This run uses the ASAP7 PDK with modified .lib files. The gates' delay, capacitance and power values were changed, so the results differ from those of the original ASAP7. The other PDK files (.lef, .gds, wire RC) are unchanged.

`src/rtl/ttni_pkg.sv`:
```
// rtl/ttni_pkg.sv - shared flit types, descriptor record and scheduler states for the TT network interface
package ttni_pkg;

  localparam logic [1:0] FLIT_BODY   = 2'b00;
  localparam logic [1:0] FLIT_HEAD   = 2'b01;
  localparam logic [1:0] FLIT_TAIL   = 2'b10;
  localparam logic [1:0] FLIT_SINGLE = 2'b11;

  localparam int TTNI_DATA_W = 32;
  localparam int TTNI_LEN_W  = 8;

  typedef struct packed {
    logic [63:0]            rel_time;
    logic [TTNI_DATA_W-1:0] header;
    logic [TTNI_LEN_W-1:0]  len;
  } desc_t;

  typedef enum logic [1:0] {
    ST_IDLE,
    ST_HEAD,
    ST_BODY
  } sched_state_e;

endpackage

```
`src/rtl/ttni_desc_fifo.sv`:
```
// rtl/ttni_desc_fifo.sv - synchronous descriptor FIFO, first-word-fall-through read port
module ttni_desc_fifo #(
  parameter int WIDTH = 8,
  parameter int DEPTH = 4
) (
  input  logic             clk,
  input  logic             rst,
  input  logic             push,
  input  logic             pop,
  input  logic [WIDTH-1:0] wdata,
  output logic [WIDTH-1:0] rdata,
  output logic             full,
  output logic             empty
);

  localparam int AW = $clog2(DEPTH);

  logic [WIDTH-1:0] mem_q [DEPTH];
  logic [AW-1:0]    wr_ptr_q, wr_ptr_d, rd_ptr_q, rd_ptr_d;
  logic [AW:0]      cnt_q, cnt_d;
  logic             do_push, do_pop;

  assign full  = (cnt_q == (AW+1)'(DEPTH));
  assign empty = (cnt_q == '0);
  assign rdata = mem_q[rd_ptr_q];

  // DEPTH is a power of two, so pointer overflow is the modulo wrap
  always_comb begin
    do_push  = push && !full;
    do_pop   = pop && !empty;
    wr_ptr_d = wr_ptr_q + AW'(do_push);
    rd_ptr_d = rd_ptr_q + AW'(do_pop);
    cnt_d    = cnt_q + (AW+1)'(do_push) - (AW+1)'(do_pop);
  end

  always_ff @(posedge clk or posedge rst) begin
    if (rst) begin
      wr_ptr_q <= '0;
      rd_ptr_q <= '0;
      cnt_q    <= '0;
    end else begin
      wr_ptr_q <= wr_ptr_d;
      rd_ptr_q <= rd_ptr_d;
      cnt_q    <= cnt_d;
    end
  end

  always_ff @(posedge clk) begin
    if (do_push) mem_q[wr_ptr_q] <= wdata;
  end

endmodule

```
`src/rtl/ttni_vc_source_sched.sv`:
```
// rtl/ttni_vc_source_sched.sv - time-triggered multi-VC flit source with round-robin release arbitration
module ttni_vc_source_sched
  import ttni_pkg::*;
#(
  parameter int VCHANNELS       = 2,
  parameter int FLIT_DATA_WIDTH = 32,
  parameter int FLIT_TYPE_WIDTH = 2,
  parameter int DESC_DEPTH      = 4,
  parameter int LEN_WIDTH       = 8,
  parameter int MAX_SLIP        = 16,
  parameter int LATE_DROP       = 1
) (
  input  logic                                   clk,
  input  logic                                   reset_globle,
  input  logic [63:0]                            GTB,
  input  logic                                   desc_valid,
  output logic                                   desc_ready,
  input  logic [$clog2(VCHANNELS)-1:0]           desc_vc,
  input  logic [63:0]                            desc_time,
  input  logic [FLIT_DATA_WIDTH-1:0]             desc_header,
  input  logic [LEN_WIDTH-1:0]                   desc_len,
  input  logic [VCHANNELS*FLIT_DATA_WIDTH-1:0]   pld_data,
  input  logic [VCHANNELS-1:0]                   pld_empty,
  output logic [VCHANNELS-1:0]                   pld_rd_en,
  output logic [FLIT_DATA_WIDTH+FLIT_TYPE_WIDTH-1:0] flit_source,
  output logic [VCHANNELS-1:0]                   valid_source,
  input  logic [VCHANNELS-1:0]                   ready_source,
  output logic [15:0]                            late_cnt,
  output logic                                   busy
);

  localparam int VCW = $clog2(VCHANNELS);
  localparam int DW  = 64 + FLIT_DATA_WIDTH + LEN_WIDTH;
  localparam int FW  = FLIT_DATA_WIDTH + FLIT_TYPE_WIDTH;

  logic [VCHANNELS-1:0]       q_push, q_pop, q_full, q_empty, eligible;
  logic [DW-1:0]              q_rdata [VCHANNELS];
  logic [63:0]                q_time  [VCHANNELS];
  logic [FLIT_DATA_WIDTH-1:0] q_hdr   [VCHANNELS];
  logic [LEN_WIDTH-1:0]       q_len   [VCHANNELS];
  logic [FLIT_DATA_WIDTH-1:0] pld_arr [VCHANNELS];

  assign desc_ready = !q_full[desc_vc];

  for (genvar v = 0; v < VCHANNELS; v++) begin : g_vc
    assign q_push[v]  = desc_valid && desc_ready && (desc_vc == VCW'(v));
    assign q_time[v]  = q_rdata[v][DW-1 -: 64];
    assign q_hdr[v]   = q_rdata[v][LEN_WIDTH +: FLIT_DATA_WIDTH];
    assign q_len[v]   = q_rdata[v][LEN_WIDTH-1:0];
    assign eligible[v] = !q_empty[v] && (GTB >= q_time[v]);
    assign pld_arr[v] = pld_data[v*FLIT_DATA_WIDTH +: FLIT_DATA_WIDTH];

    ttni_desc_fifo #(
      .WIDTH (DW),
      .DEPTH (DESC_DEPTH)
    ) u_fifo (
      .clk   (clk),
      .rst   (reset_globle),
      .push  (q_push[v]),
      .pop   (q_pop[v]),
      .wdata ({desc_time, desc_header, desc_len}),
      .rdata (q_rdata[v]),
      .full  (q_full[v]),
      .empty (q_empty[v])
    );
  end

  sched_state_e               state_q, state_d;
  logic [VCW-1:0]             vc_q, vc_d, rr_q, rr_d, grant, idx_v;
  logic                       grant_valid;
  logic [FLIT_DATA_WIDTH-1:0] hdr_q, hdr_d;
  logic [LEN_WIDTH-1:0]       len_q, len_d, rem_q, rem_d;
  logic [15:0]                late_q, late_d;
  logic [FW-1:0]              flit_q, flit_d;
  logic [63:0]                slip;
  int                         idx;

  // Scan from the farthest offset down so the closest eligible VC at/after rr_q wins
  always_comb begin
    grant       = '0;
    grant_valid = 1'b0;
    idx         = 0;
    idx_v       = '0;
    for (int i = VCHANNELS - 1; i >= 0; i--) begin
      idx   = (int'(rr_q) + i) % VCHANNELS;
      idx_v = VCW'(idx);
      if (eligible[idx_v]) begin
        grant       = idx_v;
        grant_valid = 1'b1;
      end
    end
  end

  always_comb begin
    state_d      = state_q;
    vc_d         = vc_q;
    hdr_d        = hdr_q;
    len_d        = len_q;
    rem_d        = rem_q;
    rr_d         = rr_q;
    late_d       = late_q;
    flit_d       = flit_q;
    q_pop        = '0;
    valid_source = '0;
    pld_rd_en    = '0;
    busy         = 1'b0;
    slip         = GTB - q_time[grant];
    case (state_q)
      ST_IDLE: begin
        if (grant_valid) begin
          q_pop[grant] = 1'b1;
          rr_d  = (grant == VCW'(VCHANNELS - 1)) ? '0 : grant + 1'b1;
          vc_d  = grant;
          hdr_d = q_hdr[grant];
          len_d = q_len[grant];
          if (slip > 64'(MAX_SLIP)) begin
            if (late_q != 16'hFFFF) late_d = late_q + 16'd1;
            if (LATE_DROP == 0) state_d = ST_HEAD;
          end else begin
            state_d = ST_HEAD;
          end
        end
      end
      ST_HEAD: begin
        busy               = 1'b1;
        valid_source[vc_q] = 1'b1;
        flit_d             = {(len_q == '0) ? FLIT_SINGLE : FLIT_HEAD, hdr_q};
        if (ready_source[vc_q]) begin
          if (len_q == '0) begin
            state_d = ST_IDLE;
          end else begin
            rem_d   = len_q;
            state_d = ST_BODY;
          end
        end
      end
      ST_BODY: begin
        busy = 1'b1;
        // An empty payload FIFO withholds the flit rather than stalling mid-offer
        if (!pld_empty[vc_q]) begin
          valid_source[vc_q] = 1'b1;
          flit_d = {(rem_q == LEN_WIDTH'(1)) ? FLIT_TAIL : FLIT_BODY, pld_arr[vc_q]};
          if (ready_source[vc_q]) begin
            pld_rd_en[vc_q] = 1'b1;
            rem_d           = rem_q - 1'b1;
            if (rem_q == LEN_WIDTH'(1)) state_d = ST_IDLE;
          end
        end
      end
      default: state_d = ST_IDLE;
    endcase
  end

  assign flit_source = flit_d;
  assign late_cnt    = late_q;

  always_ff @(posedge clk or posedge reset_globle) begin
    if (reset_globle) begin
      state_q <= ST_IDLE;
      vc_q    <= '0;
      rr_q    <= '0;
      hdr_q   <= '0;
      len_q   <= '0;
      rem_q   <= '0;
      late_q  <= '0;
      flit_q  <= '0;
    end else begin
      state_q <= state_d;
      vc_q    <= vc_d;
      rr_q    <= rr_d;
      hdr_q   <= hdr_d;
      len_q   <= len_d;
      rem_q   <= rem_d;
      late_q  <= late_d;
      flit_q  <= flit_d;
    end
  end

endmodule

```
`config.mk`:
```
export PLATFORM = asap7
export DESIGN_NAME = ttni_vc_source_sched
export DESIGN_NICKNAME = d
export VERILOG_FILES = /design/src/rtl/ttni_pkg.sv /design/src/rtl/ttni_desc_fifo.sv /design/src/rtl/ttni_vc_source_sched.sv
export SDC_FILE = /design/constraint.sdc
export NUM_CORES = 1
export LEC_CHECK = 0
export ABC_AREA = 1
export BUFFER_PORTS_ARGS = -buffer_cell BUFx2_ASAP7_75t_R
export CELL_PAD_IN_SITES_DETAIL_PLACEMENT = 1
export CELL_PAD_IN_SITES_GLOBAL_PLACEMENT = 2
export CORE_MARGIN = 1
export CORE_UTILIZATION = 40
export CORNER = TC
export CTS_CLUSTER_DIAMETER = 20
export DETAILED_ROUTE_END_ITERATION = 16
export GPL_TIMING_DRIVEN = 0
export PLACE_DENSITY_LB_ADDON = 0.1
export SLEW_MARGIN = 20
export SYNTH_ARGS = -nofsm -noshare
export SYNTH_HDL_FRONTEND = slang
export SYNTH_HIERARCHICAL = 1
export SYNTH_MINIMUM_KEEP_SIZE = 0
export SYNTH_SLANG_ARGS = --single-unit
export TC_NLDM_LIB_FILES = /design/modified/asap7sc7p5t_AO_RVT_TT_nldm_211120.lib /design/modified/asap7sc7p5t_INVBUF_RVT_TT_nldm_220122.lib /design/modified/asap7sc7p5t_OA_RVT_TT_nldm_211120.lib /design/modified/asap7sc7p5t_SIMPLE_RVT_TT_nldm_211120.lib /design/modified/asap7sc7p5t_SEQ_RVT_TT_nldm_220123.lib
export TNS_END_PERCENT = 50
```
`constraint.sdc`:
```
# times in ps, capacitances in fF
create_clock -name clk -period 1170 [get_ports clk]
set_input_delay 58.5 -clock clk [delete_from_list [all_inputs] [get_ports clk]]
set_output_delay 58.5 -clock clk [all_outputs]
set_load 0.5 [all_outputs]
```
`asap7_excerpts/config.mk`:
```
# Some lines of asap7/config.mk
# A value set with ?= is a default, which the design's own settings replace.
export DONT_USE_CELLS          = *x1p*_ASAP7* *xp*_ASAP7*
export DONT_USE_CELLS          += SDF* ICG*
export PLACE_DENSITY ?= 0.60
export MIN_ROUTING_LAYER       ?= M2
export MIN_CLK_ROUTING_LAYER   ?= M4
export MAX_ROUTING_LAYER       ?= M7
```
`asap7_excerpts/tech.lef`:
```
# Some lines of asap7/lef/asap7_tech_1x_201209.lef
LAYER M2
  TYPE ROUTING ;
  DIRECTION HORIZONTAL ;
  WIDTH 0.018 ;
  PITCH 0.045 0.036 ;
END M2
LAYER M3
  TYPE ROUTING ;
  DIRECTION VERTICAL ;
  PITCH 0.036 ;
  WIDTH 0.018 ;
END M3
LAYER M4
  TYPE ROUTING ;
  DIRECTION HORIZONTAL ;
  PITCH 0.048 ;
  WIDTH 0.024 ;
END M4
LAYER M5
  TYPE ROUTING ;
  DIRECTION VERTICAL ;
  PITCH 0.048 ;
  WIDTH 0.024 ;
END M5
LAYER M6
  TYPE ROUTING ;
  DIRECTION HORIZONTAL ;
  PITCH 0.064 ;
  WIDTH 0.032 ;
END M6
LAYER M7
  TYPE ROUTING ;
  DIRECTION VERTICAL ;
  PITCH 0.064 ;
  WIDTH 0.032 ;
  TYPE ROUTING ;
  DIRECTION VERTICAL ;
END M7
# Some lines of asap7/lef/asap7sc7p5t_28_R_1x_220121a.lef
SITE asap7sc7p5t
  CLASS CORE ;
  SIZE 0.054 BY 0.270 ;
END asap7sc7p5t
```
`asap7_excerpts/setRC.tcl`:
```
# Some lines of asap7/setRC.tcl
# Resistance in kohm and capacitance in fF, per um of wire. Final timing uses extracted values instead.
set_layer_rc -layer M2 -resistance 4.62311E-02 -capacitance 1.84542E-01
set_layer_rc -layer M3 -resistance 3.63251E-02 -capacitance 1.53955E-01
set_layer_rc -layer M4 -resistance 2.03083E-02 -capacitance 1.89434E-01
set_layer_rc -layer M5 -resistance 1.93005E-02 -capacitance 1.71593E-01
set_layer_rc -layer M6 -resistance 1.18619E-02 -capacitance 1.76146E-01
set_layer_rc -layer M7 -resistance 1.25311E-02 -capacitance 1.47030E-01
set_wire_rc -signal -resistance 3.23151E-02 -capacitance 1.73323E-01
set_wire_rc -clock -resistance 5.13971E-02 -capacitance 1.44549E-01
```
`asap7_excerpts/modified/cells.lib`:
```
/* modified .lib (not the original values) */
/* An excerpt, not the whole library; the values are the modified ones that the flow read. It holds,
   for a selection of cell families, the type with the most total area after synthesis of the first
   run. Some cells of the worst setup path after layout of the first run are included. Some of that
   path's arcs have their delay table, with only the index points near the path's slews and loads.
   Where several tables fit an arc's edges, the slowest sets its delay; tables that set no delay on
   this path are left out. The other tables are samples, cut to their first index points. Units and
   nominal conditions, the same in each file, are given once. Other cells, attributes and tables are
   omitted. */
/* /design/modified/asap7sc7p5t_AO_RVT_TT_nldm_211120.lib (modified) */
library (asap7sc7p5t_AO_RVT_TT_nldm_211120) {
  delay_model : table_lookup;
  capacitive_load_unit (1,ff);
  leakage_power_unit : "1pW";
  time_unit : "1ps";
  voltage_unit : "1V";
  nom_voltage : 0.7;
  lu_table_template (delay_template_7x7_x1) {
    variable_1 : input_net_transition;
    variable_2 : total_output_net_capacitance;
  }
  cell (AO21x1_ASAP7_75t_R) {
    area : 0.08748;
    leakage_power () {
      value : 197.773;
    }
    pin (Y) {
      direction : output;
      function : "(A1 * A2) + (B)";
      timing () {
        related_pin : "A1";
        timing_sense : positive_unate;
        timing_type : combinational;
        cell_fall (delay_template_7x7_x1) {
          index_1 ("10, 20, 40, 80");
          index_2 ("0.72, 1.44, 2.88");
          values ( \
            "25.1905, 28.8101, 35.08", \
            "29.0685, 32.6741, 38.9476", \
            "35.6043, 39.3327, 45.6915", \
            "44.5362, 48.4225, 54.8867" \
          );
        }
      }
    }
    pin (A1) {
      direction : input;
      capacitance : 0.606067;
      rise_capacitance : 0.606067;
      fall_capacitance : 0.596752;
    }
    pin (A2) {
      direction : input;
      capacitance : 0.621322;
      rise_capacitance : 0.621322;
      fall_capacitance : 0.620875;
    }
    pin (B) {
      direction : input;
      capacitance : 0.622103;
      rise_capacitance : 0.615316;
      fall_capacitance : 0.622103;
    }
  }
}
/* /design/modified/asap7sc7p5t_INVBUF_RVT_TT_nldm_220122.lib (modified) */
library (asap7sc7p5t_INVBUF_RVT_TT_nldm_211120) {
  lu_table_template (delay_template_7x7_x1) {
    variable_1 : input_net_transition;
    variable_2 : total_output_net_capacitance;
  }
  cell (BUFx2_ASAP7_75t_R) {
    area : 0.0729;
    leakage_power () {
      value : 282.402;
    }
    pin (Y) {
      direction : output;
      function : "A";
    }
    pin (A) {
      direction : input;
      capacitance : 0.635792;
      rise_capacitance : 0.635792;
      fall_capacitance : 0.635734;
    }
  }
  cell (BUFx3_ASAP7_75t_R) {
    area : 0.08748;
    pin (Y) {
      direction : output;
      function : "A";
      timing () {
        related_pin : "A";
        timing_sense : positive_unate;
        timing_type : combinational;
        cell_fall (delay_template_7x7_x1) {
          index_1 ("20, 40, 80");
          index_2 ("5.76, 11.52");
          values ( \
            "39.4416, 48.6113", \
            "48.5292, 57.9726", \
            "61.1843, 70.9506" \
          );
        }
      }
    }
    pin (A) {
      direction : input;
      capacitance : 0.749212;
      rise_capacitance : 0.749212;
      fall_capacitance : 0.749184;
    }
  }
  cell (INVx1_ASAP7_75t_R) {
    area : 0.04374;
    leakage_power () {
      value : 87.9931;
    }
    pin (Y) {
      direction : output;
      function : "!A";
      timing () {
        related_pin : "A";
        timing_sense : negative_unate;
        timing_type : combinational;
        cell_fall (delay_template_7x7_x1) {
          index_1 ("20, 40, 80, 160");
          index_2 ("0.72, 1.44, 2.88");
          values ( \
            "8.99443, 11.9031, 16.3775", \
            "11.8094, 15.8621, 21.879", \
            "15.4482, 21.1089, 29.545", \
            "20.0415, 27.8026, 39.4853" \
          );
        }
      }
    }
    pin (A) {
      direction : input;
      capacitance : 0.657124;
      rise_capacitance : 0.657124;
      fall_capacitance : 0.656826;
    }
  }
}
/* /design/modified/asap7sc7p5t_OA_RVT_TT_nldm_211120.lib (modified) */
library (asap7sc7p5t_OA_RVT_TT_nldm_211120) {
  lu_table_template (delay_template_7x7_x1) {
    variable_1 : input_net_transition;
    variable_2 : total_output_net_capacitance;
  }
  power_lut_template (power_template_7x7_x1) {
    variable_1 : input_transition_time;
    variable_2 : total_output_net_capacitance;
  }
  cell (OAI21x1_ASAP7_75t_R) {
    area : 0.11664;
    leakage_power () {
      value : 243.748;
    }
    pin (Y) {
      direction : output;
      function : "(!A1 * !A2) + (!B)";
      internal_power () {
        related_pin : "B";
        when : "(!A1 * A2)";
        rise_power (power_template_7x7_x1) {
          index_1 ("5, 10");
          index_2 ("0.72, 1.44");
          values ( \
            "0.469222, 0.474262", \
            "0.455555, 0.464682" \
          );
        }
      }
    }
    pin (A1) {
      direction : input;
      capacitance : 0.967788;
      rise_capacitance : 0.967788;
      fall_capacitance : 0.954434;
    }
    pin (A2) {
      direction : input;
      capacitance : 0.828672;
      rise_capacitance : 0.828672;
      fall_capacitance : 0.828607;
    }
    pin (B) {
      direction : input;
      capacitance : 1.0881;
      rise_capacitance : 1.08624;
      fall_capacitance : 1.0881;
    }
  }
  cell (OAI22x1_ASAP7_75t_R) {
    area : 0.1458;
    pin (Y) {
      direction : output;
      function : "(!A1 * !A2) + (!B1 * !B2)";
      timing () {
        related_pin : "A1";
        timing_sense : negative_unate;
        timing_type : combinational;
        when : "(!A2 * B1 * !B2)";
        cell_rise (delay_template_7x7_x1) {
          index_1 ("10, 20, 40");
          index_2 ("0.72, 1.44, 2.88");
          values ( \
            "9.13998, 11.4818, 16.0778", \
            "10.9436, 13.4993, 18.121", \
            "13.5772, 16.5971, 21.9843" \
          );
        }
      }
    }
    pin (A1) {
      direction : input;
      capacitance : 0.931135;
      rise_capacitance : 0.917171;
      fall_capacitance : 0.931135;
    }
    pin (A2) {
      direction : input;
      capacitance : 1.05113;
      rise_capacitance : 1.05113;
      fall_capacitance : 1.04947;
    }
    pin (B1) {
      direction : input;
      capacitance : 0.851511;
      rise_capacitance : 0.85005;
      fall_capacitance : 0.851511;
    }
    pin (B2) {
      direction : input;
      capacitance : 0.975957;
      rise_capacitance : 0.975957;
      fall_capacitance : 0.962481;
    }
  }
}
/* /design/modified/asap7sc7p5t_SIMPLE_RVT_TT_nldm_211120.lib (modified) */
library (asap7sc7p5t_SIMPLE_RVT_TT_nldm_211120) {
  lu_table_template (delay_template_7x7_x1) {
    variable_1 : input_net_transition;
    variable_2 : total_output_net_capacitance;
  }
  power_lut_template (power_template_7x7_x1) {
    variable_1 : input_transition_time;
    variable_2 : total_output_net_capacitance;
  }
  cell (AND2x2_ASAP7_75t_R) {
    area : 0.08748;
    leakage_power () {
      value : 295.078;
    }
    pin (Y) {
      direction : output;
      function : "(A * B)";
      timing () {
        related_pin : "A";
        timing_sense : positive_unate;
        timing_type : combinational;
        cell_rise (delay_template_7x7_x1) {
          index_1 ("40, 80");
          index_2 ("1.44, 2.88");
          values ( \
            "27.5488, 31.2833", \
            "33.1654, 37.0599" \
          );
        }
      }
    }
    pin (A) {
      direction : input;
      capacitance : 0.521992;
      rise_capacitance : 0.521992;
      fall_capacitance : 0.507711;
    }
    pin (B) {
      direction : input;
      capacitance : 0.568428;
      rise_capacitance : 0.568107;
      fall_capacitance : 0.568428;
    }
  }
  cell (MAJx2_ASAP7_75t_R) {
    area : 0.13122;
    leakage_power () {
      value : 241.868;
    }
    pin (Y) {
      direction : output;
      function : "(A * B) + (A * C) + (B * C)";
      timing () {
        related_pin : "A";
        timing_sense : positive_unate;
        timing_type : combinational;
        cell_rise (delay_template_7x7_x1) {
          index_1 ("5, 10, 20");
          index_2 ("1.44, 2.88, 5.76");
          values ( \
            "31.4014, 36.9734, 46.4344", \
            "33.5389, 39.0999, 48.5604", \
            "38.2261, 43.7653, 53.2247" \
          );
        }
      }
    }
    pin (A) {
      direction : input;
      capacitance : 0.561761;
      rise_capacitance : 0.561419;
      fall_capacitance : 0.561761;
    }
    pin (B) {
      direction : input;
      capacitance : 1.06005;
      rise_capacitance : 1.05164;
      fall_capacitance : 1.06005;
    }
    pin (C) {
      direction : input;
      capacitance : 0.901469;
      rise_capacitance : 0.901469;
      fall_capacitance : 0.900687;
    }
  }
  cell (NAND2x1_ASAP7_75t_R) {
    area : 0.08748;
    leakage_power () {
      value : 124.993;
    }
    pin (Y) {
      direction : output;
      function : "(!A) + (!B)";
      timing () {
        related_pin : "B";
        timing_sense : negative_unate;
        timing_type : combinational;
        cell_rise (delay_template_7x7_x1) {
          index_1 ("5, 10, 20, 40, 80");
          index_2 ("0.72, 1.44, 2.88");
          values ( \
            "8.33481, 11.3678, 17.1707", \
            "10.0604, 13.0369, 18.8519", \
            "13.1753, 16.6121, 22.425", \
            "17.5981, 22.2872, 29.5873", \
            "23.9112, 30.3895, 40.2791" \
          );
        }
      }
      internal_power () {
        related_pin : "B";
        rise_power (power_template_7x7_x1) {
          index_1 ("5, 10");
          index_2 ("0.72, 1.44");
          values ( \
            "0.228796, 0.237897", \
            "0.219795, 0.226926" \
          );
        }
      }
    }
    pin (A) {
      direction : input;
      capacitance : 1.16842;
      rise_capacitance : 1.16842;
      fall_capacitance : 1.12569;
    }
    pin (B) {
      direction : input;
      capacitance : 1.16859;
      rise_capacitance : 1.16683;
      fall_capacitance : 1.16859;
    }
  }
  cell (NOR2x1_ASAP7_75t_R) {
    area : 0.08748;
    leakage_power () {
      value : 187.924;
    }
    pin (Y) {
      direction : output;
      function : "(!A * !B)";
      timing () {
        related_pin : "B";
        timing_sense : negative_unate;
        timing_type : combinational;
        cell_rise (delay_template_7x7_x1) {
          index_1 ("10, 20");
          index_2 ("1.44, 2.88");
          values ( \
            "15.9117, 22.9655", \
            "19.7815, 27.0288" \
          );
        }
      }
    }
    pin (A) {
      direction : input;
      capacitance : 1.16158;
      rise_capacitance : 1.11794;
      fall_capacitance : 1.16158;
    }
    pin (B) {
      direction : input;
      capacitance : 1.17993;
      rise_capacitance : 1.17993;
      fall_capacitance : 1.17706;
    }
  }
  cell (OR2x2_ASAP7_75t_R) {
    area : 0.08748;
    leakage_power () {
      value : 217.77;
    }
    pin (Y) {
      direction : output;
      function : "(A) + (B)";
    }
    pin (A) {
      direction : input;
      capacitance : 0.415508;
      rise_capacitance : 0.406276;
      fall_capacitance : 0.415508;
    }
    pin (B) {
      direction : input;
      capacitance : 0.427026;
      rise_capacitance : 0.427026;
      fall_capacitance : 0.426038;
    }
  }
  cell (OR3x1_ASAP7_75t_R) {
    area : 0.08748;
    pin (Y) {
      direction : output;
      function : "(A) + (B) + (C)";
      timing () {
        related_pin : "A";
        timing_sense : positive_unate;
        timing_type : combinational;
        cell_fall (delay_template_7x7_x1) {
          index_1 ("20, 40");
          index_2 ("0.72, 1.44");
          values ( \
            "26.6903, 29.9186", \
            "31.6153, 34.9166" \
          );
        }
      }
    }
    pin (A) {
      direction : input;
      capacitance : 0.485037;
      rise_capacitance : 0.485037;
      fall_capacitance : 0.483318;
    }
    pin (B) {
      direction : input;
      capacitance : 0.453511;
      rise_capacitance : 0.444229;
      fall_capacitance : 0.453511;
    }
    pin (C) {
      direction : input;
      capacitance : 0.453745;
      rise_capacitance : 0.443598;
      fall_capacitance : 0.453745;
    }
  }
  cell (TIEHIx1_ASAP7_75t_R) {
    area : 0.04374;
    leakage_power () {
      value : 1.85012;
    }
    pin (H) {
      direction : output;
      function : "1";
    }
  }
  cell (XOR2x2_ASAP7_75t_R) {
    area : 0.16038;
    leakage_power () {
      value : 335.013;
    }
    pin (Y) {
      direction : output;
      function : "(A * !B) + (!A * B)";
      timing () {
        related_pin : "A";
        timing_sense : positive_unate;
        timing_type : combinational;
        when : "!B";
        cell_rise (delay_template_7x7_x1) {
          index_1 ("5, 10, 20");
          index_2 ("1.44, 2.88, 5.76");
          values ( \
            "34.044, 39.8178, 49.713", \
            "35.8269, 41.5966, 51.4917", \
            "39.1326, 44.8754, 54.736" \
          );
        }
      }
    }
    pin (A) {
      direction : input;
      capacitance : 1.11421;
      rise_capacitance : 1.01537;
      fall_capacitance : 1.11421;
    }
    pin (B) {
      direction : input;
      capacitance : 1.17616;
      rise_capacitance : 1.17616;
      fall_capacitance : 1.16685;
    }
  }
}
/* /design/modified/asap7sc7p5t_SEQ_RVT_TT_nldm_220123.lib (modified) */
library (asap7sc7p5t_SEQ_RVT_TT_nldm_220123) {
  lu_table_template (delay_template_7x7) {
    variable_1 : input_net_transition;
    variable_2 : total_output_net_capacitance;
  }
  power_lut_template (passive_power_template_7x1) {
    variable_1 : input_transition_time;
  }
  cell (DFFASRHQNx1_ASAP7_75t_R) {
    area : 0.37908;
    pin (QN) {
      direction : output;
      function : "IQN";
      timing () {
        related_pin : "CLK";
        timing_sense : non_unate;
        timing_type : rising_edge;
        cell_rise (delay_template_7x7) {
          index_1 ("20, 40");
          index_2 ("2.88, 5.76");
          values ( \
            "89.0193, 106.93", \
            "96.0984, 114.014" \
          );
        }
      }
    }
    pin (CLK) {
      direction : input;
      capacitance : 0.370319;
      rise_capacitance : 0.370319;
      fall_capacitance : 0.368877;
    }
    pin (D) {
      direction : input;
      capacitance : 0.449343;
      rise_capacitance : 0.449343;
      fall_capacitance : 0.447004;
    }
    pin (RESETN) {
      direction : input;
      capacitance : 0.591832;
      rise_capacitance : 0.591832;
      fall_capacitance : 0.589859;
    }
    pin (SETN) {
      direction : input;
      capacitance : 0.86356;
      rise_capacitance : 0.861792;
      fall_capacitance : 0.86356;
    }
    ff (IQN,IQNN) {
      clear : "!SETN";
      clocked_on : "CLK";
      next_state : "!D";
      preset : "!RESETN";
    }
  }
  cell (DFFHQNx1_ASAP7_75t_R) {
    area : 0.2916;
    leakage_power () {
      value : 457.177;
    }
    pin (QN) {
      direction : output;
      function : "IQN";
    }
    pin (CLK) {
      direction : input;
      capacitance : 0.379789;
      rise_capacitance : 0.379574;
      fall_capacitance : 0.379789;
      internal_power () {
        when : "(!D * !QN)";
        fall_power (passive_power_template_7x1) {
          index_1 ("5, 10");
          values ( \
            "0.734511, 0.730118" \
          );
        }
      }
    }
    pin (D) {
      direction : input;
      capacitance : 0.447058;
      rise_capacitance : 0.447058;
      fall_capacitance : 0.444565;
    }
    ff (IQN,IQNN) {
      clocked_on : "CLK";
      next_state : "!D";
    }
  }
}
```
Results with the modified .lib:
# Use of the excerpt's cells after synthesis of the first run
# cell count total_area_um2
set synth_cells_by_type {}
lappend synth_cells_by_type {DFFHQNx1 832 242.611}
lappend synth_cells_by_type {OAI21x1 1535 179.042}
lappend synth_cells_by_type {NAND2x1 1442 126.146}
lappend synth_cells_by_type {INVx1 2032 88.880}
lappend synth_cells_by_type {AO21x1 947 82.844}
lappend synth_cells_by_type {DFFASRHQNx1 116 43.973}
lappend synth_cells_by_type {NOR2x1 417 36.479}
lappend synth_cells_by_type {AND2x2 168 14.697}
lappend synth_cells_by_type {BUFx2 192 13.997}
lappend synth_cells_by_type {OAI22x1 94 13.705}
lappend synth_cells_by_type {OR2x2 116 10.148}
lappend synth_cells_by_type {OR3x1 95 8.311}
lappend synth_cells_by_type {BUFx3 93 8.136}
lappend synth_cells_by_type {XOR2x2 25 4.010}
lappend synth_cells_by_type {MAJx2 4 0.525}
lappend synth_cells_by_type {TIEHIx1 3 0.131}
lappend synth_cells_by_type {{types not in the excerpt (24)} 372 50.009}
lappend synth_cells_by_type {total 8483 923.643}

# Slew, load and delay along the final worst setup path of the first run
# Extracted parasitics: loads include the wires, and delays are computed at the effective capacitance, not at the whole load.
dict set report layout_path_start {
  kind {register to register}
  launch_clk_at_ps 139.1
}
# cell arc edges input_wire_delay_ps in_slew_ps fanout load_fF cell_delay_ps t_out_ps
set layout_path_arcs {}
lappend layout_path_arcs {DFFASRHQNx1 {CLK -> QN} {rise -> rise} 0.0 26.2 4 3.83 97.0 236.1}
lappend layout_path_arcs {INVx1 {A -> Y} {rise -> fall} 0.2 61.6 2 2.70 25.0 261.3}
lappend layout_path_arcs {BUFx6f {A -> Y} {fall -> fall} 0.1 28.9 10 18.64 44.7 306.1}
lappend layout_path_arcs {BUFx6f {A -> Y} {fall -> fall} 0.9 41.8 10 9.03 44.0 351.1}
lappend layout_path_arcs {BUFx3 {A -> Y} {fall -> fall} 0.7 25.2 10 8.82 45.2 397.0}
lappend layout_path_arcs {AO21x1 {A1 -> Y} {fall -> fall} 3.2 38.5 1 2.75 44.4 444.6}
lappend layout_path_arcs {NAND2x2 {A -> Y} {fall -> rise} 0.5 28.8 4 7.95 29.8 474.9}
lappend layout_path_arcs {AND2x2 {A -> Y} {rise -> rise} 5.3 48.9 1 1.09 27.9 508.1}
lappend layout_path_arcs {OAI22x1 {A2 -> Y} {rise -> fall} 0.1 11.3 2 2.42 12.4 520.6}
lappend layout_path_arcs {OR2x2 {A -> Y} {fall -> fall} 0.4 19.7 1 1.55 24.6 545.6}
lappend layout_path_arcs {NOR2x1 {B -> Y} {fall -> rise} 0.2 10.5 1 2.30 20.1 565.9}
lappend layout_path_arcs {NAND2x1 {B -> Y} {rise -> fall} 0.5 31.2 2 3.58 22.3 588.8}
lappend layout_path_arcs {{[20 not listed]} - - - - - - - -}
lappend layout_path_arcs {OAI21x1 {A2 -> Y} {rise -> fall} 0.9 19.6 2 3.45 14.9 1033.2}
lappend layout_path_arcs {NAND2x1 {B -> Y} {fall -> rise} 1.0 22.4 1 0.79 14.0 1048.2}
lappend layout_path_arcs {INVx1 {A -> Y} {rise -> fall} 0.1 23.4 1 1.02 10.7 1059.0}
lappend layout_path_arcs {OAI22x1 {A1 -> Y} {fall -> rise} 0.1 11.4 1 1.36 11.5 1070.5}
lappend layout_path_arcs {NOR2x1 {A -> Y} {rise -> fall} 0.2 22.3 1 1.20 20.1 1090.8}
lappend layout_path_arcs {NAND2x1 {A -> Y} {fall -> rise} 0.1 20.1 1 2.85 24.1 1115.0}
lappend layout_path_arcs {NOR2x1 {A -> Y} {rise -> fall} 0.6 32.8 1 2.54 30.3 1145.8}
lappend layout_path_arcs {NAND2x2 {B -> Y} {fall -> rise} 0.2 33.7 2 7.63 29.0 1175.1}
lappend layout_path_arcs {OAI21x1 {A2 -> Y} {rise -> fall} 6.0 47.3 5 11.51 33.2 1214.3}
lappend layout_path_arcs {BUFx6f {A -> Y} {fall -> fall} 9.7 73.8 6 5.76 51.5 1275.5}
lappend layout_path_arcs {OR3x1 {A -> Y} {fall -> fall} 1.3 20.1 1 1.29 29.2 1306.0}
lappend layout_path_arcs {NAND2x1 {B -> Y} {fall -> rise} 0.1 15.3 1 0.82 12.1 1318.3}
dict set report layout_capture {
  t_arrival_ps 1318.4
  required_time_ps 1282.4
  setup_slack_ps -36.0
}

Results with the modified .lib:
==> results of run 1 <==
tightest hold or removal path: cells and delay by family:
family                 cells  cell delay (ps)
AOI/OAI and AO/OA          1                9
buffers and inverters      4              108
area by class of cell:
| class | count | area share |
|---|---|---|
| Multi-Input combinational cell | 5022 | 0.482 |
| Sequential cell | 948 | 0.274 |
| Inverter | 2055 | 0.0870 |
| Timing Repair Buffer | 858 | 0.0669 |
| Buffer | 443 | 0.0517 |
| Clock buffer | 66 | 0.0209 |
| Tap cell | 443 | 0.0123 |
| Tie cell | 116 | 0.00485 |
| Clock inverter | 12 | 0.000933 |
metal layers:
layer,part of all wire,track usage
M2,0.41,0.324
M3,0.50,0.285
M4,0.062,0.0167
M5,0.022,0.0187
M6,0,0
M7,0,0
flip-flops by register name, indices dropped and copies added, names as in the netlist:
| signal | count |
|---|---|
| late_cnt | 16 |
| vc_q | 1 |
| g_vc.u_fifo/wr_ptr_q | 4 |
| hdr_q | 32 |
| len_q | 8 |
| rr_q | 1 |
| g_vc.u_fifo/rd_ptr_q | 4 |
| state_q | 2 |
| g_vc.u_fifo/mem_q | 832 |
| rem_q | 8 |
| g_vc.u_fifo/cnt_q | 6 |
| flit_q | 34 |
cells by family (layout without fill, tap and decap cells):
family | count (synthesis) | after routing | synth area share
AO/OA/AOI/OAI | 2682 | 2682 | 0.313
flip-flops | 948 | 948 | 0.310
buffers and inverters | 2510 | 3434 | 0.150
adder cells (fa/ha/maj) | 6 | 6 | 0.00101
XOR/XNOR | 27 | 27 | 0.00469
other | 3 | 116 | 0.000142
AND/OR/NAND/NOR | 2307 | 2307 | 0.221
cells in the final DEF, fill, tap and decap left out, types with 3 or more instances in the layout:
| cell | n |
|---|---|
| INVx2 | 63 |
| BUFx2 | 847 |
| NAND3x1 | 5 |
| OAI22x1 | 94 |
| XOR2x2 | 25 |
| NOR2x1 | 391 |
| INVx1 | 1987 |
| AO32x1 | 24 |
| AOI21x1 | 5 |
| NOR2x2 | 41 |
| BUFx24 | 41 |
| AND2x2 | 168 |
| MAJx2 | 4 |
| AND3x1 | 10 |
| DFFASRHQNx1 | 116 |
| TIEHIx1 | 116 |
| OA21x2 | 7 |
| AO221x1 | 14 |
| BUFx3 | 186 |
| NAND2x1 | 1376 |
| OR4x1 | 17 |
| OR2x2 | 114 |
| OA211x2 | 14 |
| DFFHQNx1 | 832 |
| BUFx4f | 110 |
| BUFx6f | 86 |
| AO22x1 | 40 |
| BUFx12f | 80 |
| INVx3 | 13 |
| OAI21x1 | 1535 |
| BUFx16f | 7 |
| BUFx5 | 7 |
| AO21x1 | 947 |
| OR3x1 | 95 |
| BUFx10 | 3 |
| NAND2x2 | 84 |
synthesized netlist by cell type, drive strengths merged, types with 17 or more instances:
master     instances  share of area
INV             2055          0.098
AO21             947          0.090
NOR2             432          0.042
NAND2           1460           0.14
DFFASRHQN        116          0.048
DFFHQN           832           0.26
OR2              116          0.011
AO22              40         0.0057
BUF              455          0.052
OAI21           1535           0.19
OR3               95         0.0090
XOR2              25         0.0043
AND2             169          0.016
AO32              24         0.0030
OAI22             94          0.015
OR4               17         0.0019
what timing repair did:
item                       4_1_cts  5_1_grt
hold endpoints to repair       964        0
hold buffers                   488        0
setup endpoints to repair       26       19
resized for setup              385       73
gates cloned                    32        5
setup buffers                   58       26
pin swaps                       75       33
how the worst max path moves through the flow:
stage / end / slack [ps] / depth (start not counted)
3_3_place_gp: late_cnt[8]$_DFFE_PP0P_ / -317 / 40
2_1_floorplan: late_cnt[1]$_DFFE_PP0P_ / 123 / 44
6_report: late_cnt[0]$_DFFE_PP0P_ / -36 / 43
5_1_grt: late_cnt[0]$_DFFE_PP0P_ / -72 / 44
4_1_cts: late_cnt[0]$_DFFE_PP0P_ / -7 / 45
3_5_place_dp: late_cnt[8]$_DFFE_PP0P_ / -317 / 40
through the flow:
stage | utilization | TNS, ps | instance area [um^2]
after floorplan | - | 0 | 929
final | 0.456 | -364 | 1050
after CTS | 0.454 | -53.0 | 1040
after detailed placement | 0.419 | -5719 | 960
after global placement | 0.418 | -5688 | 959
after global routing | 0.456 | -1042 | 1050
==> impl_metrics.toml, run 1 <==
[floorplanning]
ios = 296
rows = 177
dieArea_um2 = 2510
fp.coreArea_um2 = 2290
fp.dieH_um = 50.1
start_util = 0.403
fp.dieW_um = 50.1

[global_routing]
grt_first_pass_wirelength_um = 40700
grt_pass1_vias = 66800
grt_start_max_net_pins = 38
grt_overflow = 0
grt_usage = 0.133

[synthesis]
synth_cell_types = 40
ys_seq_elements = 948
netlist_instances = 8483
netlist_area_um2 = 924
async_reset_ff_frac = 0.122
synth-main-ff-cell = "DFFHQNx1"
avgSynthCellArea_um2 = 0.109
seq_area_frac_synth = 0.310
yosysWarnings = 34

[critical_path]
crit_top_cell = "OAI21x1"
cp-start-kind = "register"
slowest_delay_ps = 97
timing.rr.start = "g_vc[1].u_fifo/rd_ptr_q[0]$_DFF_PP0_"
cp-end-kind = "register"
reg2reg_depth = 43
cp_max_fo = 10
cp_data_required_time_ps = 1282
reg2reg_slack_ps = -36
crit_arrival_ps = 1318
cp_num_buf_inv = 15
critical_path_class = "register to register"
slowest_stage = "DFFASRHQNx1"
r2r-end = "late_cnt[0]$_DFFE_PP0P_"
critPathLaunch = "g_vc[1].u_fifo/rd_ptr_q[0]$_DFF_PP0_"
path_delay_family = "buffers and inverters"

[timing]
tightest_slew_ps = 154
rsz0062_at_grt = "yes"
slew_headroom = 0.518
period_share = 1.03
fmax_mhz = 829
setup_viol = 16
slew_viol_final = 0
hold_slack_ps = 18.7
setup_ws_ps = -36.0
hold_viol_final = 0
fin_skew_ps = 15.2
min_period_ps = 1206

[flow_run]
cap_violations = 0

[route]
m3_length_um = 14300
wl_m4_um = 1760
route.detailed.drc = 0
dr.pass1.iters = 5
drt-m2-wl_um = 11800
drt_iter0_markers = 763
drtAntennaViolNets = 0
wl_per_cell_um = 2.86
vias = 71400
drt_wl_total_um = 28500
avgViaCountPerCell = 7.16

[status]
violations = "setup timing"
outcome = "finished with violations"

[placed_design]
pre_cts_slack_ps = -317
gp_congestion = 0.605
post-place-cells = 9288
io_buffers = 246
hpwl_um = 21800

[layout]
fin_cells = 9963
drive_gt1_frac = 0.201
areaGrowthSynthToFinish_pct = 13.3
fillCellCount = 16200
seqCellArea_um2 = 287
antenna_cells = 0
nNetsFinal = 9729
multi_input_area_um2 = 504

[clock_tree]
numCtsBuffers = 43
cts_sinks = 948
htree_levels = 2
clk_latency_ps = 141
cts_tree = "done"
clk_pin_slew_worst_paths_ps = 26
ctsLongestPathBuffers = 3
ctsRootBufferMaster = "BUFx16f"

[min_path]
whs_path_depth = 5
hold_class = "input port to register"
hold_start = "desc_time[22]"
min_to = "g_vc[0].u_fifo/mem_q[0][62]$_DFFE_PP_"
Power of run 1 is not shown: default switching activity piles up to over one toggle a cycle in this logic, so the estimate is an artifact.
==> inputs of run 2 (changes only) <==
--- a/config.mk
+++ b/config.mk
@@ -6,14 +6,14 @@
 export NUM_CORES = 1
 export LEC_CHECK = 0
 export ABC_AREA = 1
-export BUFFER_PORTS_ARGS = -buffer_cell BUFx2_ASAP7_75t_R
 export CELL_PAD_IN_SITES_DETAIL_PLACEMENT = 1
 export CELL_PAD_IN_SITES_GLOBAL_PLACEMENT = 2
 export CORE_MARGIN = 1
-export CORE_UTILIZATION = 40
+export CORE_UTILIZATION = 41
 export CORNER = TC
 export CTS_CLUSTER_DIAMETER = 20
 export DETAILED_ROUTE_END_ITERATION = 16
+export DONT_BUFFER_PORTS = 1
 export GPL_TIMING_DRIVEN = 0
 export PLACE_DENSITY_LB_ADDON = 0.1
 export SLEW_MARGIN = 20
Results with the modified .lib:
==> run 2 against run 1 <==
  * Design area up 0.61%
  * Setup slack better by 17 ps
  * Hold slack worse by 0.22 ps
  * Cell count up 0.42%
  * Flip-flop and latch count unchanged
  * Via count up 0.12%
  * Clock-buffer cell count down 5
  * Die area down 2.3%
  * The flow still finishes with violations (setup timing)
  * Sequential share of layout area down 0.17 points
  * Core utilization up 1.4 points
==> impl_metrics.toml, run 2 (synthesis gave the netlist of run 1 again) <==
[placed_design]
hpwl_um = 21600
dpl-instance-area_um2 = 942
post-place-cells = 9037
gp_congestion = 0.591
io_buffers = 0

[floorplanning]
fp.coreArea_um2 = 2240
dieArea_um2 = 2450
start_util = 0.412
ios = 296
fp.dieW_um = 49.5
rows = 175
fp.dieH_um = 49.5

[timing]
fmax_mhz = 841
setup_viol = 15
slew_headroom = 0.508
min_period_ps = 1189
fin_skew_ps = 18.1
period_share = 1.02
slew_viol_final = 0
tightest_slew_ps = 158
hold_viol_final = 0
setup_ws_ps = -18.9
hold_slack_ps = 18.4
rsz0062_at_grt = "yes"

[clock_tree]
ctsRootBufferMaster = "BUFx16f"
ctsLongestPathBuffers = 3
cts_sinks = 948
numCtsBuffers = 43
cts_tree = "done"
clk_pin_slew_worst_paths_ps = 28
htree_levels = 2
clk_latency_ps = 144

[layout]
drive_gt1_frac = 0.208
nNetsFinal = 9774
largestRegisters = "g_vc.u_fifo/mem_q x832, flit_q x34, hdr_q x32"
mostFrequentLayoutCells = "1,984 x INVx1, 1,535 x OAI21x1, 1,352 x NAND2x1"
areaGrowthSynthToFinish_pct = 14.0
finalInstanceArea_um2 = 1050
fin_cells = 10000
largest_register_ffs = 832
fillCellCount = 16200
layout.cells.most_common = "INVx1"
multi_input_area_um2 = 506
seqCellArea_um2 = 287
antenna_cells = 0
largest_register = "g_vc.u_fifo/mem_q"

[flow_run]
cap_violations = 0

[route]
vias = 71500
avgViaCountPerCell = 7.14
dr.pass1.iters = 4
route.detailed.drc = 0
drtAntennaViolNets = 0
wl_per_cell_um = 2.86
drt_wl_total_um = 28600
drt_iter0_markers = 879

[critical_path]
crit_top_cell = "BUFx12f"
crit_arrival_ps = 1299
slowest_stage = "DFFASRHQNx1"
cp-end-kind = "register"
cp-start-kind = "register"
cp_data_required_time_ps = 1280
critical_path_class = "register to register"
cp_max_fo = 8
slowest_delay_ps = 82

[global_routing]
grt_start_max_net_pins = 39
grt_first_pass_wirelength_um = 41000
grt_overflow = 0
grt_pass1_vias = 67400
grt_usage = 0.137

[status]
violations = "setup timing"
outcome = "finished with violations"

[min_path]
hold_class = "input port to register"
## run 2: cell types whose count changed in the layout (fill, tap and decap cells not counted), moves of 6 or more
cell / delta
BUFx3: +40
NAND2x1: -24
NAND2x2: +24
BUFx2: +8
BUFx4f: -7
INVx4: +6
NOR2x1: -6
NOR2x2: +6
## run 2: area by class of cell
class	instances	share of cell area
multi-input cells	5022	0.480
tie cells	116	0.00482
well taps	438	0.0121
flip-flops and latches	948	0.272
clock buffers	61	0.0200
plain buffers	443	0.0515
clock inverters	19	0.00185
inverters	2055	0.0865
repair buffers	903	0.0707
## run 2: final timing paths
path	slack [ps]	cells past startpoint	start	to
min	18	6	desc_time[58]	g_vc[1].u_fifo/mem_q[2][98]$_DFFE_PP_
min in group asynchronous	24	5	reset_globle	g_vc[0].u_fifo/wr_ptr_q[0]$_DFF_PP0_
max in group asynchronous	1005	7	reset_globle	flit_q[16]$_DFF_PP0_
min reg2reg	68	1	flit_q[32]$_DFF_PP0_	flit_q[32]$_DFF_PP0_
max reg2reg	-19	38	g_vc[0].u_fifo/rd_ptr_q[1]$_DFF_PP0_	late_cnt[0]$_DFFE_PP0P_
max	-19	38	g_vc[0].u_fifo/rd_ptr_q[1]$_DFF_PP0_	late_cnt[0]$_DFFE_PP0P_
## run 2: repair_timing
| action | CTS | global route |
|---|---|---|
| cloned | 35 | 0 |
| setup buffers | 96 | 28 |
| pin swaps | 119 | 65 |
| endpoints found under the setup margin | 27 | 16 |
| endpoints found under the hold margin | 991 | 0 |
| gates resized for setup | 449 | 38 |
| hold buffers | 741 | 0 |
## run 2: worst max-delay path: cells and delay by family, from the launching register on
family | cells | cell delay, ps
simple gates | 17 | 412
buf+inv | 11 | 388
compound gates | 10 | 214
flops | 1 | 82
## run 2: routing by layer
layer	wire, um	share of wire	track usage	up-vias
M5	679	0.024	0.0198	2
M1	-	-	-	28000
M6	0	0	0	0
M4	1810	0.063	0.0223	363
M2	11600	0.41	0.323	40400
M3	14500	0.51	0.298	2651
M7	0	0	0	-
## run 2: metrics by stage
stage / setup TNS (ps) / utilization / setup slack [ps]
2_1_floorplan: 0 / - / 123
3_3_place_gp: -5724 / 0.420 / -319
3_5_place_dp: -5938 / 0.421 / -330
4_1_cts: -4.73 / 0.468 / -4.33
5_1_grt: -617 / 0.470 / -48.9
6_report: -146 / 0.470 / -18.9
Power of run 2 is left out for the same reason.
==> inputs of run 3 (changes only) <==
--- a/config.mk
+++ b/config.mk
@@ -5,13 +5,11 @@
 export SDC_FILE = /design/constraint.sdc
 export NUM_CORES = 1
 export LEC_CHECK = 0
-export ABC_AREA = 1
 export CELL_PAD_IN_SITES_DETAIL_PLACEMENT = 1
 export CELL_PAD_IN_SITES_GLOBAL_PLACEMENT = 2
 export CORE_MARGIN = 1
-export CORE_UTILIZATION = 41
+export CORE_UTILIZATION = 38
 export CORNER = TC
-export CTS_CLUSTER_DIAMETER = 20
 export DETAILED_ROUTE_END_ITERATION = 16
 export DONT_BUFFER_PORTS = 1
 export GPL_TIMING_DRIVEN = 0
==> constraint.sdc (replaced) <==
# times in ps, capacitances in fF
create_clock -name clk -period 995 [get_ports clk]
set_input_delay 49.75 -clock clk [delete_from_list [all_inputs] [get_ports clk]]
set_output_delay 49.75 -clock clk [all_outputs]
set_load 0.5 [all_outputs]
Results with the modified .lib:
==> run 3 against run 2 <==
  * The flow still finishes with violations (setup timing)
  * Core utilization shrank 3.3 points
  * Global-route usage shrank 0.20 points
  * Clock-buffer cell count is 12 higher
  * Critical path depth shrank 7
  * Hold slack improved by 1.3 ps
  * Non-clock buffer count is 12 lower
==> impl_metrics.toml, run 3 <==
[status]
outcome = "finished with violations"
violations = "setup timing"

[synthesis]
ys_top_cells_by_count = "1,354 x AO21x1, 1,004 x NOR2x1, 832 x DFFHQNx1, 665 x INVx1, 360 x NAND2x1"
yosysWarnings = 34
synthAdderAreaFrac = 0.00778
yosysMostFrequentCell = "AO21x1"
netlist_area_um2 = 829
synth_comb_area_leader = "compound AO/OA/AOI/OAI gates"
synth-main-ff-cell = "DFFHQNx1"
netlist_instances = 6702
ys_seq_elements = 948
yosys.area_share.xor_xnor = 0.0389
seq_area_frac_synth = 0.346
synth_cell_types = 60
yosysTopAreaCell = "DFFHQNx1"
ys_top_cells_by_area = "DFFHQNx1 29%, AO21x1 14%, NOR2x1 11%"
avgSynthCellArea_um2 = 0.124
async_reset_ff_frac = 0.122
synth_compound_area_frac = 0.307
netlist.area_leader.share = 0.293
synthSimpleGateAreaFrac = 0.210

[layout]
largest_register_ffs = 832
fin_cells = 8184
fillCellCount = 14000
largestRegisters = "g_vc.u_fifo/mem_q x832, flit_q x34, hdr_q x32"
mostFrequentLayoutCells = "1,307 x AO21x1, 998 x NOR2x1, 924 x BUFx2"
areaGrowthSynthToFinish_pct = 14.4
nNetsFinal = 7960
multi_input_area_um2 = 469
layout.cells.most_common = "AO21x1"
drive_gt1_frac = 0.319
seqCellArea_um2 = 287
largest_register = "g_vc.u_fifo/mem_q"
antenna_cells = 0

[floorplanning]
fp.dieW_um = 48.7
start_util = 0.383
fp.coreArea_um2 = 2170
rows = 172
fp.dieH_um = 48.7
dieArea_um2 = 2370
ios = 296

[critical_path]
cp-end-kind = "register"
crit_arrival_ps = 1440
cp-start-kind = "register"
slowest_delay_ps = 82
cp_data_required_time_ps = 1105
slowest_stage = "DFFASRHQNx1"
cp_num_buf_inv = 8
path_delay_family = "simple AND/OR/NAND/NOR gates"
cp_max_fo = 6
critical_path_class = "register to register"

[timing]
fin_skew_ps = 16.8
tightest_slew_ps = 132
rsz0062_at_grt = "yes"
hold_viol_final = 0
setup_ws_ps = -335
fmax_mhz = 752
period_share = 1.34
setup_viol = 21
min_period_ps = 1330
slew_headroom = 0.588
fin_tns_setup_ps = -5663
slew_viol_final = 0

[route]
vias = 65900
wl_per_cell_um = 3.39
drt_wl_total_um = 27800
m3_length_um = 13500
drt_iter0_markers = 1294
drt-m2-wl_um = 11600
drtAntennaViolNets = 0
avgViaCountPerCell = 8.05
wl_m4_um = 2000
dr.pass1.iters = 4
route.detailed.drc = 0

[clock_tree]
numCtsBuffers = 46
cts_tree = "done"
clk_pin_slew_worst_paths_ps = 25
htree_levels = 2
ctsLongestPathBuffers = 3
clk_latency_ps = 142
cts_sinks = 948
ctsRootBufferMaster = "BUFx16f"

[global_routing]
grt_usage = 0.135
grt_start_max_net_pins = 49
grt_first_pass_wirelength_um = 38900
grt_overflow = 0
grt_pass1_vias = 60100

[placed_design]
io_buffers = 0
post-place-cells = 7248
pre_cts_slack_ps = -555
hpwl_um = 20900
gp_congestion = 0.617

[flow_run]
cap_violations = 0

[min_path]
hold_class = "input port to register"
==> run 3: cell count changes in the layout (fill, tap and decap cells not counted), moves of 87 or more <==
cell / before / now
AND3x1: 10 / 99
AO21x1: 944 / 1307
AO21x2: 3 / 90
AO221x1: 14 / 104
AOI21x1: 5 / 261
INVx1: 1984 / 662
NAND2x1: 1352 / 359
NAND2x2: 108 / 1
NOR2x1: 385 / 998
OA211x2: 14 / 299
OA21x2: 7 / 121
OAI21x1: 1535 / 48
XNOR2x2: 2 / 124
==> run 3: path summary, 6_finish.rpt <==
path / from / to / slack [ps] / cells past startpoint
setup / recovery: g_vc[0].u_fifo/rd_ptr_q[0]$_DFF_PP0_ / state_q[0]$_DFFE_PP0P_ / -335 / 31
hold / removal: desc_time[25] / g_vc[0].u_fifo/mem_q[2][65]$_DFFE_PP_ / 20 / 4
min in group asynchronous: reset_globle / g_vc[0].u_fifo/rd_ptr_q[1]$_DFF_PP0_ / 35 / 6
max in group asynchronous: reset_globle / hdr_q[30]$_DFFE_PP0P_ / 800 / 7
setup reg to reg: g_vc[0].u_fifo/rd_ptr_q[0]$_DFF_PP0_ / state_q[0]$_DFFE_PP0P_ / -335 / 31
hold reg to reg: flit_q[32]$_DFF_PP0_ / flit_q[32]$_DFF_PP0_ / 64 / 1
==> run 3: worst reg2reg max path, delay by kind of cell, from the launching register on <==
| kind | cells | stage delay [ps] |
|---|---|---|
| compound gates | 9 | 306 |
| buf+inv | 8 | 323 |
| flops | 1 | 82 |
| simple gates | 12 | 495 |
| xor+xnor | 2 | 97 |
==> run 3: cell type report <==
class	count	area share
buffer	475	0.0584
tie	116	0.00535
multi-input combinational	4605	0.495
clock buffer	73	0.0243
sequential	948	0.302
timing repair buffer	859	0.0690
inverter	667	0.0309
clock inverter	10	0.00140
tap	431	0.0133
==> run 3: logic make-up after synthesis <==
kind of cell / Yosys count
AO/OA/AOI/OAI: 2425
AND/OR/NAND/NOR: 1934
buffers and inverters: 1147
flip-flops: 948
XOR/XNOR: 197
adder cells (fa/ha/maj): 48
other: 3
==> run 3: metal layers <==
metal | share of wire | vias to the layer above | global-route usage
M7 | 0.000036 | - | 0
M6 | 0 | 2 | 0
M5 | 0.026 | 2 | 0.0227
M4 | 0.072 | 420 | 0.0235
M3 | 0.49 | 2973 | 0.281
M2 | 0.42 | 37900 | 0.329
M1 | - | 24600 | -
==> run 3: stage by stage <==
step                      hold WS, ps  instance area [um^2]   util
after floorplan                  32.1                   835      -
final                            19.7                   948  0.438
after global placement           38.9                   848  0.391
after global routing             9.24                   948  0.438
after detailed placement         39.8                   848  0.392
after CTS                       0.407                   946  0.437
==> run 3: repair_timing <==
| action | 4_1_cts | 5_1_grt |
|---|---|---|
| pin swaps | 49 | 30 |
| resized for setup | 311 | 18 |
| endpoints found under the hold margin | 994 | 0 |
| hold buffers | 760 | 0 |
| setup buffers | 73 | 13 |
| endpoints found under the setup margin | 69 | 22 |
| gates cloned | 10 | 2 |
Power of run 3 is left out for the same reason.
